$ cat src/rtl/display_scan_ctrl_if.sv
// display_scan_ctrl_if
// Groups the scan controller's datapath-side inputs and display-side outputs.
//   en         : scan enable; 0 forces the display dark
//   load       : one-cycle strobe capturing digits_in
//   digits_in  : packed BCD, bits [4k+3:4k] are digit k
//   bcd_out    : code to the shared 7-segment decoder (4'hF = blank)
//   dig_en_n   : active-low digit enables, at most one low at a time
//   frame_done : one-cycle pulse at the end of each scan frame
// master: the logic feeding digits in; slave: the scan controller.
interface display_scan_ctrl_if #(
  parameter int unsigned N_DIGITS = 4
) ();
  logic                    en;
  logic                    load;
  logic [4*N_DIGITS-1:0]   digits_in;
  logic [3:0]              bcd_out;
  logic [N_DIGITS-1:0]     dig_en_n;
  logic                    frame_done;

  modport master (
    output en, load, digits_in,
    input  bcd_out, dig_en_n, frame_done
  );

  modport slave (
    input  en, load, digits_in,
    output bcd_out, dig_en_n, frame_done
  );
endinterface

$ cat src/rtl/display_scan_ctrl.sv
// display_scan_ctrl
// Time-multiplexed scan controller sharing one BCD-to-7-segment decoder across
// N_DIGITS common-anode digits. A pending buffer captures loads at any time;
// the displayed shadow buffer only changes at frame boundaries so digits never
// tear. Each digit is lit for SHOW_CYCLES, separated by BLANK_CYCLES of dark.
// Ports:
//   clk   : system clock, rising edge
//   rst_n : synchronous active-low reset
//   bus   : display_scan_ctrl_if.slave (en, load, digits_in -> bcd_out,
//           dig_en_n, frame_done); all outputs registered
// Optional: define SCAN_LZ_BLANK_EN to compile in leading-zero suppression
// (digit k>0 is blanked when it and every more significant digit are zero).
module display_scan_ctrl #(
  parameter int unsigned N_DIGITS     = 4,
  parameter int unsigned SHOW_CYCLES  = 1000,
  parameter int unsigned BLANK_CYCLES = 16
) (
  input  logic                 clk,
  input  logic                 rst_n,
  display_scan_ctrl_if.slave   bus
);

  localparam int unsigned MAX_CYCLES = (SHOW_CYCLES > BLANK_CYCLES) ? SHOW_CYCLES : BLANK_CYCLES;
  localparam int unsigned CNT_W      = (MAX_CYCLES > 1) ? $clog2(MAX_CYCLES) : 1;
  localparam int unsigned IDX_W      = $clog2(N_DIGITS);
  localparam int unsigned DW         = 4 * N_DIGITS;

  localparam logic [CNT_W-1:0] SHOW_LAST  = CNT_W'(SHOW_CYCLES - 1);
  localparam logic [CNT_W-1:0] BLANK_LAST = CNT_W'(BLANK_CYCLES - 1);
  localparam logic [IDX_W-1:0] IDX_LAST   = IDX_W'(N_DIGITS - 1);

  typedef enum logic {
    ST_BLANK,
    ST_SHOW
  } state_t;

  state_t              state_q, state_d;
  logic [IDX_W-1:0]    idx_q, idx_d;
  logic [CNT_W-1:0]    cnt_q, cnt_d;
  logic [DW-1:0]       pending_q, pending_d;
  logic                pend_v_q, pend_v_d;
  logic [DW-1:0]       shadow_q, shadow_d;
  logic [3:0]          bcd_out_q, bcd_out_d;
  logic [N_DIGITS-1:0] dig_en_n_q, dig_en_n_d;
  logic                frame_done_q, frame_done_d;
  logic                frame_wrap;

  // State and buffer registers
  always_ff @(posedge clk) begin
    if (!rst_n) begin
      state_q      <= ST_BLANK;
      idx_q        <= '0;
      cnt_q        <= '0;
      pending_q    <= '1;
      pend_v_q     <= 1'b0;
      shadow_q     <= '1;
      bcd_out_q    <= 4'hF;
      dig_en_n_q   <= '1;
      frame_done_q <= 1'b0;
    end else begin
      state_q      <= state_d;
      idx_q        <= idx_d;
      cnt_q        <= cnt_d;
      pending_q    <= pending_d;
      pend_v_q     <= pend_v_d;
      shadow_q     <= shadow_d;
      bcd_out_q    <= bcd_out_d;
      dig_en_n_q   <= dig_en_n_d;
      frame_done_q <= frame_done_d;
    end
  end

  // Next-state: counter, digit index and frame-wrap detection
  always_comb begin
    state_d    = state_q;
    idx_d      = idx_q;
    cnt_d      = cnt_q + CNT_W'(1);
    frame_wrap = 1'b0;
    if (!bus.en) begin
      state_d = ST_BLANK;
      idx_d   = '0;
      cnt_d   = '0;
    end else begin
      case (state_q)
        ST_BLANK: begin
          if (cnt_q == BLANK_LAST) begin
            state_d = ST_SHOW;
            cnt_d   = '0;
          end
        end
        ST_SHOW: begin
          if (cnt_q == SHOW_LAST) begin
            state_d = ST_BLANK;
            cnt_d   = '0;
            if (idx_q == IDX_LAST) begin
              idx_d      = '0;
              frame_wrap = 1'b1;
            end else begin
              idx_d = idx_q + IDX_W'(1);
            end
          end
        end
      endcase
    end
  end

  // Double buffer. While disabled every cycle counts as a frame boundary, so
  // pending is already in shadow by the time scanning resumes. A load that
  // coincides with a boundary bypasses pending and lands in shadow directly.
  always_comb begin
    pending_d = pending_q;
    pend_v_d  = pend_v_q;
    shadow_d  = shadow_q;
    if (bus.load) begin
      pending_d = bus.digits_in;
      pend_v_d  = 1'b1;
    end
    if (frame_wrap || !bus.en) begin
      if (bus.load) begin
        shadow_d = bus.digits_in;
        pend_v_d = 1'b0;
      end else if (pend_v_q) begin
        shadow_d = pending_q;
        pend_v_d = 1'b0;
      end
    end
  end

  // Outputs are decoded from the next state so the registered copies line up
  // with the state they describe.
  always_comb begin : out_comb
    logic [3:0] digit;
`ifdef SCAN_LZ_BLANK_EN
    logic       zero_run;
    zero_run = 1'b1;
`endif
    digit        = 4'hF;
    dig_en_n_d   = '1;
    bcd_out_d    = 4'hF;
    frame_done_d = frame_wrap;
    // Walk from the most significant digit down so zero_run reflects all
    // digits at and above the one being selected.
    for (int unsigned j = 0; j < N_DIGITS; j++) begin
`ifdef SCAN_LZ_BLANK_EN
      zero_run = zero_run & (shadow_d[4*(N_DIGITS-1-j) +: 4] == 4'h0);
`endif
      if (idx_d == IDX_W'(N_DIGITS - 1 - j)) begin
        digit = shadow_d[4*(N_DIGITS-1-j) +: 4];
`ifdef SCAN_LZ_BLANK_EN
        if (zero_run && (j != N_DIGITS - 1)) begin
          digit = 4'hF;
        end
`endif
      end
    end
    if (state_d == ST_SHOW) begin
      bcd_out_d = digit;
      for (int unsigned k = 0; k < N_DIGITS; k++) begin
        if (idx_d == IDX_W'(k)) begin
          dig_en_n_d[k] = 1'b0;
        end
      end
    end
  end

  assign bus.bcd_out    = bcd_out_q;
  assign bus.dig_en_n   = dig_en_n_q;
  assign bus.frame_done = frame_done_q;

endmodule

$ cat src/flat_wrapper.sv
// flat-port wrapper written by rule: the top's interface ports become plain ports
module display_scan_ctrl_flat 
#(
  parameter int unsigned N_DIGITS     = 4,
  parameter int unsigned SHOW_CYCLES  = 1000,
  parameter int unsigned BLANK_CYCLES = 16
)
  (clk, rst_n, bus_en, bus_load, bus_digits_in, bus_bcd_out, bus_dig_en_n, bus_frame_done);
  display_scan_ctrl_if #(.N_DIGITS(N_DIGITS)) bus_i ();
  input  logic clk;
  input  logic rst_n;
  input wire logic [$bits(bus_i.en)-1:0] bus_en;
  input wire logic [$bits(bus_i.load)-1:0] bus_load;
  input wire logic [$bits(bus_i.digits_in)-1:0] bus_digits_in;
  output wire logic [$bits(bus_i.bcd_out)-1:0] bus_bcd_out;
  output wire logic [$bits(bus_i.dig_en_n)-1:0] bus_dig_en_n;
  output wire logic [$bits(bus_i.frame_done)-1:0] bus_frame_done;
  assign bus_i.en = bus_en;
  assign bus_i.load = bus_load;
  assign bus_i.digits_in = bus_digits_in;
  assign bus_bcd_out = bus_i.bcd_out;
  assign bus_dig_en_n = bus_i.dig_en_n;
  assign bus_frame_done = bus_i.frame_done;
  display_scan_ctrl #(.N_DIGITS(N_DIGITS), .SHOW_CYCLES(SHOW_CYCLES), .BLANK_CYCLES(BLANK_CYCLES)) u_core (.clk(clk), .rst_n(rst_n), .bus(bus_i));
endmodule
$ cat config.mk
export PLATFORM = asap7
export DESIGN_NAME = display_scan_ctrl_flat
export DESIGN_NICKNAME = d
export VERILOG_FILES = /design/src/rtl/display_scan_ctrl_if.sv /design/src/rtl/display_scan_ctrl.sv /design/src/flat_wrapper.sv
export SDC_FILE = /design/constraint.sdc
export NUM_CORES = 1
export LEC_CHECK = 0
export BUFFER_PORTS_ARGS = -buffer_cell BUFx2_ASAP7_75t_R
export CAP_MARGIN = 20
export CORE_AREA = 1 1 13.1 7.3
export CORNER = BC
export CTS_CLUSTER_DIAMETER = 50
export DETAILED_ROUTE_END_ITERATION = 6
export DIE_AREA = 0 0 14.1 8.3
export PLACE_DENSITY = 0.77
export SLEW_MARGIN = 20
export SYNTH_ARGS = -nofsm -noshare
export SYNTH_HDL_FRONTEND = slang
export SYNTH_SLANG_ARGS = --single-unit
$ cat constraint.sdc
# times in ps, capacitances in fF
create_clock -name clk -period 260 [get_ports clk]
set_input_delay 26 -clock clk [delete_from_list [all_inputs] [get_ports clk]]
set_output_delay 26 -clock clk [all_outputs]
set_load 3 [all_outputs]
# Yosys cells after proc, flatten, opt, wreduce, memory -nomap -nowiden
# Cells that the tools add are included.
[totals] elab_cells=53 input_bits=20 register_bits=55 out_inout_bits=9
[classes] n_addsub=2 n_reduce_logical=5 muxes=30 eq_ne=6 n_bitwise=1
[ops] cell="$mux W16" count=3
[ops] cell="$mux W10" count=2
[ops] cell="$pmux W10 S2" count=1
[ops] cell="$mux W4" count=4
[ops] cell="$mux W1" count=15
[ops] cell="$add A10 B1 Y10 const B" count=1
[ops] cell="$eq A10 B10 Y1 const B" count=1
[ops] cell="$eq A10 B4 Y1 const B" count=1
[ops] cell="$mux W2" count=4
[ops] cell="$eq A2 B2 Y1 const B" count=3
[ops] cell="$reduce_and A2 Y1" count=2
[ops] cell="$add A2 B1 Y2 const B" count=1
[ops] cell="$eq A2 B1 Y1 const B" count=1
[ops] cell="$logic_not A2 Y1" count=1
[ops] cell="$pmux W1 S2" count=1
[ops] cell="$logic_not A1 Y1" count=1
[ops] cell="$logic_or A1 B1 Y1" count=1
[ops] cell="$not A1 Y1" count=1

# Depth between registers and ports, before layout
# Gate-level depths: netlist of the first run.
[depth] depth_word=11 depth_mapped=9 depth_no_buf=6

# Worst setup path before layout of the first run
# OpenSTA, ideal clock, no wires.
[synth_timing] path_kind="register -> register" start="register u_core.cnt_q[0]" end="register u_core.bcd_out_q[0] (netlist: u_core.bus.bcd_out[0])" setup_slack_ps=10.1 setup_ps=15.1 period_less_slack_ps=249.9 required_ps=244.9 path_buffers=1 path_stages_with_launch=8 t_arrival_ps=234.8 cell_sequence="DFFHQNx1 > OR3x2 > OR5x2 > OA211x2 > BUFx6f > OR3x2 > AOI21x1 > OA31x2"
[synth_via] elab_chain_len=10 word_cells_on_any_way=23 classes_between="5 x eq/ne; 15 x mux; 3 x reduce/logical"
[synth_rtl] element="start: declaration" line="display_scan_ctrl.sv:39" source="logic [CNT_W-1:0] cnt_q, cnt_d;"
[synth_rtl] element="start signal: assignment" line="display_scan_ctrl.sv:63" source="cnt_q <= cnt_d;"
[synth_rtl] element="$eq A10 B10 Y1" line="display_scan_ctrl.sv:92" source="if (cnt_q == SHOW_LAST) begin"
[synth_rtl] element="$mux W1" line="display_scan_ctrl.sv:92"
[synth_rtl] element="$mux W1" line="display_scan_ctrl.sv:84" source="case (state_q)"
[synth_rtl] element="$mux W1" line="display_scan_ctrl.sv:79" source="if (!bus.en) begin"
[synth_rtl] element="$logic_or A1 B1 Y1" line="display_scan_ctrl.sv:118" source="if (frame_wrap || !bus.en) begin"
[synth_rtl] element="$mux W16" line="display_scan_ctrl.sv:118"
[synth_rtl] element="$mux W4 (4 in a row)" line="display_scan_ctrl.sv:147" source="if (idx_d == IDX_W'(N_DIGITS - 1 - j)) begin"
[synth_rtl] element="end signal: assignment" line="display_scan_ctrl.sv:67" source="bcd_out_q <= bcd_out_d;"
[synth_rtl] element="end: declaration" line="display_scan_ctrl.sv:43" source="logic [3:0] bcd_out_q, bcd_out_d;"
# Parallel ways exist; a longest one is shown, timed or not.
# A chain may end at the register's enable or synchronous reset.

# Worst setup path in the final report of the first run
[layout_timing] start="register u_core.cnt_q[0]" end="register u_core.bcd_out_q[3] (netlist: u_core.bus.bcd_out[3])"
# The elaborated chain is that of the path after synthesis.

==> results.tsv, run 1 <==
metric	value	unit
status	finished clean	
worst_r2r_endpoint	u_core.bus.bcd_out[3]	
final.setup_skew	3.54	ps
period_minus_slack	247	ps
n_antenna_cell	0	
remaining_drc_errors	0	
portBuffers	28	
vias_per_cell	6.92	
htreeDepth	2	
cp.depth	6	
r2r_start	u_core.cnt_q[0]	
r2r_cells	6	
worstPathArrival	284	ps
firstDrtPassIters	4	
ant_nets	0	
report.final.slew_viol_count	0	
clock_path_buffers	2	
ys_seq_area_share	38.2	%
ir_drop	5.31	mV
cp-startpoint	u_core.cnt_q[0]	
layout_setup_ws	13.4	ps
clk_pin_slew_worst_paths	22	ps
clock-root-buffer	BUFx4	
path_buf_inv	0	
synth_area_per_cell	0.129	um^2
wl	686	um
grt_util_all_layers	7.53	%
grt_pass1_wl	1130	um
numCtsBuffers	5	
die_x	14.1	um
required	297	ps
p_leak	28.8	nW
start_util	56.2	%
fmax	4.05	GHz
max-slew-margin-rel	67.7	%
rows	23	
cts.sinks	55	
crit_fanout	7	
globalplace.congestion	0.543	
r2r_slack	13	ps
synth_cells	325	
tns	0	ps
drtIter0Drc	93	
worst-setup-path-type	flip-flop to flip-flop	
max_cap_viol_count	0	
ys_ff_latch	55	
hold_violations	0	
crit_family	simple AND/OR/NAND/NOR gates	
grt_start_max_net_pins	23	
grt_pass1_vias	2541	
vias	2838	
area_growth	10.9	%
syn_area	42.0	um^2
worst_pin_slew	103	ps
die_height	8.30	um
n_fill_cell	393	
cp-start-kind	flip-flop	
core-area	74.8	um^2
syn_nets	345	
synth_flop_cell	DFFHQNx1	
place_hpwl	553	um
cts_tree	built	
end_kind	flip-flop	
clock_latency	45	ps
hold_path_class	input pin to flip-flop	
finalSetupViolCount	0	
critical_path.cell_chain	OR3x2 > OR5x2 > OA211x2 > OR3x2 > AOI21x1 > OA31x2	
endpoint	u_core.bus.bcd_out[3]	
max_stage_delay	55	ps
synthArstFlopShare	0	%
drive_gt1_share	29.4	%
cp_common_cell	OR3x2	
fin_crit_sh	94.9	%
dp_slack	13.6	ps
grt_overflow	0	
crit_slowest_cell	DFFHQNx1	
die-area	117	um^2
rsz0062_at_grt	false	
power_density	13000	nW/um^2
yosysWarnings	1	
boundaryPins	29	
synth_cell_types	34	
wl_per_cell	1.67	um
nets	384	
==> cell families (layout without fill, tap and decap cells) <==
kind of cell,after synthesis,after routing,synth area share (%)
buffers and inverters,63,102,8.74
flip-flops,55,55,38.2
XOR/XNOR,4,4,1.53
AND/OR/NAND/NOR,119,119,27.3
AO/OA/AOI/OAI,84,84,24.2
==> how the worst min path moves through the flow <==
stage,startpoint,endpoint,slack [ps],depth (start not counted)
3_5_place_dp,u_core.pending_q[10],u_core.pending_q[10],43,3
2_1_floorplan,bus_digits_in[10],u_core.pending_q[10],31,2
3_3_place_gp,u_core.pending_q[8],u_core.pending_q[8],42,3
4_1_cts,bus_en,u_core.cnt_q[0],2,2
6_report,bus_en,u_core.cnt_q[0],2,2
5_1_grt,bus_en,u_core.cnt_q[0],2,2
==> what timing repair did <==
action / 4_1_cts / 5_1_grt
gates resized for setup: 0 / 0
setup buffers: 0 / 0
hold buffers: 12 / 0
hold endpoints to repair: 12 / 0
==> per-stage QoR <==
step,util [%],hold WS (ps),instance area [um^2],power [mW],std cells
4_1_cts,62.3,2.38,46.6,0.606,410
3_5_place_dp,60.0,42.6,44.8,0.432,391
2_1_floorplan,-,30.8,42.0,0.416,325
3_3_place_gp,60.0,41.9,44.8,0.431,391
5_1_grt,62.3,2.42,46.6,0.618,410
6_report,62.3,1.94,46.6,0.603,410
==> state kept, by name, indices dropped and copies added (netlist names) <==
name and count:
u_core.state_q 1, u_core.pending_q 16, u_core.pend_v_q 1, u_core.bus.dig_en_n 4
u_core.cnt_q 10, u_core.bus.bcd_out 4, u_core.shadow_q 16, u_core.bus.frame_done 1
u_core.idx_q 2
==> cells in the final DEF, fill, tap and decap left out, types with 6 or more instances in the layout <==
cell type and instances:
AOI21x1 14, INVx1 42, OAI21x1 26, AND2x2 6, BUFx3 9, NAND2x1 58
OR3x1 9, BUFx2 40, OA211x2 13, DFFHQNx1 55, AND3x1 14, NAND3x1 8
AO21x1 17
==> synth_stat cells (all sizes together), types with 5 or more instances <==
cell type,instances,area share [%]
NAND2,58,12
DFFHQN,55,38
INV,43,4.5
OAI21,26,7.2
BUF,20,4.2
AO21,17,3.5
AND3,14,2.9
AOI21,14,3.9
OA211,13,3.6
OR3,11,2.4
NAND3,8,3.1
AND2,6,1.2
NOR2,5,1.0
OR2,5,1.2
==> final cells by class <==
class / count / area (um^2) / area share, %
Timing Repair Buffer: 52 / 4.14 / 8.89
Multi-Input combinational cell: 207 / 22.3 / 47.9
Clock buffer: 7 / 0.860 / 1.85
Sequential cell: 55 / 16.0 / 34.4
Tap cell: 46 / 1.34 / 2.88
Inverter: 43 / 1.90 / 4.07
==> report_power, final <==
| part | switching [mW] | internal [mW] |
|---|---|---|
| Sequential | 0.00691 | 0.329 |
| Combinational | 0.0508 | 0.0357 |
| Clock | 0.0989 | 0.0818 |
| Total | 0.157 | 0.447 |
==> metal layers <==
metal | track usage [%] | wire, um | vias to the layer above
M5 | 1.49 | 14 | 0
M2 | 20.1 | 312 | 1509
M4 | 2.61 | 77 | 20
M7 | 0 | 0 | -
M3 | 12.7 | 282 | 155
M6 | 0 | 0 | 0
M1 | - | - | 1154
(Power assumes the default switching activity.)
==> run 2, diff against run 1 <==
ABC_AREA = 1   (was not set)
CORE_AREA = 1 1 13.4 7.5   (was 1 1 13.1 7.3)
DIE_AREA = 0 0 14.4 8.5   (was 0 0 14.1 8.3)
==> results.tsv, run 2 <==
metric	value	unit	change
internal-power	447	uW	about the same
grt_pass1_vias	2705		+6.5%
top_regs	u_core.pending_q (16), u_core.shadow_q (16), u_core.cnt_q (10)		
wl_m3	294	um	+4.3%
rows	23		unchanged
required	296	ps	about the same
power_density	12600	nW/um^2	-2.8%
swShare	27.4	%	+1.5 points
critical_path.cell_chain	NOR2x2 > NAND3x2 > NOR3x2 > AOI21x1 > BUFx6f > INVx1 > OAI21x1 > NOR2x1 > AOI21x1		
synth_area_per_cell	0.123	um^2	-5.0%
ant_nets	0		unchanged
nets	414		+7.8%
grt_start_max_net_pins	38		+65%
clock-root-buffer	BUFx4		
n_antenna_cell	0		unchanged
syn_nets	388		+12%
sequentialPowerShare	55.4	%	-0.3 points
max-slew-margin-rel	74.0	%	+6.3 points
synthTopCellsByCount	DFFHQNx1, NAND2x1, NOR2x1, INVx1, AOI21x1		
ir_drop	4.55	mV	-14%
switching_power	169	uW	+7.7%
vias_per_cell	6.56		-5.2%
grt_overflow	0		unchanged
remaining_drc_errors	0		unchanged
die_height	8.50	um	+2.4%
worst-setup-path-type	flip-flop to flip-flop		
dr_wl_m4	81	um	+5.2%
period_minus_slack	243	ps	-3.43 ps
ys_ff_latch	55		unchanged
die-area	122	um^2	+4.6%
drt-m2-wl	368	um	+18%
yosys.area.top_type	DFFHQNx1		
area_growth	8.13	%	
yosysWarnings	1		unchanged
p_leak	29.7	nW	+2.8%
portBuffers	28		unchanged
final_util	63.6	%	+1.3 points
vias	2894		+2.0%
ys_seq_area_share	35.5	%	-2.7 points
synth_flop_cell	DFFHQNx1		
grt_util_all_layers	8.24	%	+0.71 points
place_hpwl	594	um	+7.5%
layout_common_cells	NAND2x1, DFFHQNx1, NOR2x1, INVx1, BUFx2		
synth_cell_types	28		-18%
p_comb_share	17.0	%	+2.6 points
pwr-share-clk	27.6	%	-2.4 points
cp_common_cell	AOI21x1		
core-area	76.8	um^2	+2.7%
synth_top_area_share	35.5	%	-2.7 points
start_util	58.8	%	+2.6 points
final.setup_skew	2.85	ps	-0.698 ps
clock_path_buffers	2		unchanged
synthArstFlopShare	0	%	unchanged
syn_area	45.2	um^2	+7.5%
end_kind	flip-flop		
firstDrtPassIters	3		-1
worst_pin_slew	83.3	ps	-20.0 ps
status	finished clean		
numCtsBuffers	5		unchanged
htreeDepth	2		unchanged
rsz0062_at_grt	false		
grt_pass1_wl	1270	um	+13%
fin_crit_sh	93.5	%	-1.3 points
fmax	4.11	GHz	+1.4%
cp-start-kind	flip-flop		
hold_violations	0		unchanged
max_cap_viol_count	0		unchanged
synth_cells	368		+13%
hold_path_class	input pin to flip-flop		
drive_gt1_share	27.1	%	-2.3 points
report.final.slew_viol_count	0		unchanged
clock_latency	44	ps	about the same
crit_fanout	24		+17
boundaryPins	29		unchanged
wl_per_cell	1.72	um	+2.9%
worstPathArrival	279	ps	-4 ps
die_x	14.4	um	+2.1%
globalplace.congestion	0.521		-4.2%
max_stage_delay	55	ps	about the same
cts_tree	built		
ctsResizeCount	0		unchanged
synthTopCellsByArea	DFFHQNx1, NAND2x1, NOR2x1		
wl	759	um	+11%
finalSetupViolCount	0		unchanged
crit_slowest_cell	DFFHQNx1		
cts.sinks	55		unchanged
drtIter0Drc	50		-46%
tns	0	ps	unchanged
highest_layer	M5		
clk_pin_slew_worst_paths	22	ps	about the same
-- run 2: cell types whose count changed in the layout (fill, tap and decap cells not counted), sizes merged, moves of 7 or more --
cell,change
OR3,-7
AOI21,+8
AND2,+15
OA211,-12
NOR2,+52
BUF,-13
OAI21,-9
OA21,+11
-- run 2: critical path: cells and delay by family, from the launching register on --
family / cells / cell delay [ps]
buf+inv: 2 / 49
simple gates: 4 / 74
compound gates: 3 / 48
flops: 1 / 55
-- run 2: layout make-up --
cell class,count,area (um^2)
Fill cell,417,27.9
Multi-Input combinational cell,252,25.7
Sequential cell,55,16.0
Timing Repair Buffer,38,3.02
Inverter,42,1.90
Tap cell,46,1.34
Clock buffer,8,0.816
-- run 2: metrics by stage --
step / power (mW) / area [um^2] / hold WS (ps) / cells / setup slack, ps
after global placement: 0.456 / 48.0 / 36.5 / 432 / 24.9
final: 0.615 / 48.9 / 4.95 / 441 / 16.8
after CTS: 0.618 / 48.9 / 4.05 / 441 / 22.1
after global routing: 0.632 / 48.9 / 3.79 / 441 / 5.53
after floorplan: 0.443 / 45.2 / 26.0 / 368 / 24.6
after detailed placement: 0.458 / 48.0 / 36.8 / 432 / 22.0
-- run 2: worst paths after layout --
path / start / end / slack [ps] / cells past startpoint
worst max-delay path: u_core.cnt_q[0] / u_core.bus.bcd_out[3] / 17 / 9
worst min-delay path: bus_digits_in[11] / u_core.pending_q[11] / 5 / 4
worst max register to register: u_core.cnt_q[0] / u_core.bus.bcd_out[3] / 17 / 9
worst min register to register: u_core.pending_q[8] / u_core.pending_q[8] / 37 / 1
-- run 2: power by group through the flow --
stage,sequential [mW],combinational [mW],clock (mW)
floorplan,0.353,0.0899,0
global placement,0.354,0.103,0
detailed placement,0.354,0.104,0
CTS,0.341,0.105,0.172
global route,0.342,0.110,0.180
finish,0.341,0.105,0.170
-- run 2: routing by layer --
layer / GRT usage [%] / up-vias
M4: 3.37 / 15
M7: 0 / -
M3: 12.7 / 139
M5: 2.00 / 0
M2: 22.3 / 1533
M1: - / 1207
M6: 0 / 0
-- run 2: kinds of logic (layout without fill, tap and decap cells) --
logic type | count (synthesis) | after routing | share of synthesized area [%]
and+or+nand+nor | 170 | 170 | 37.0
buffers and inverters | 61 | 88 | 7.52
AOI/OAI and AO/OA | 79 | 79 | 18.9
xor gates and xnor gates | 3 | 3 | 1.06
DFF | 55 | 55 | 35.5
-- run 2: repair_timing --
| item | 4_1_cts | 5_1_grt |
|---|---|---|
| setup buffers | 0 | 0 |
| hold buffers | 1 | 0 |
| hold endpoints to repair | 1 | 0 |
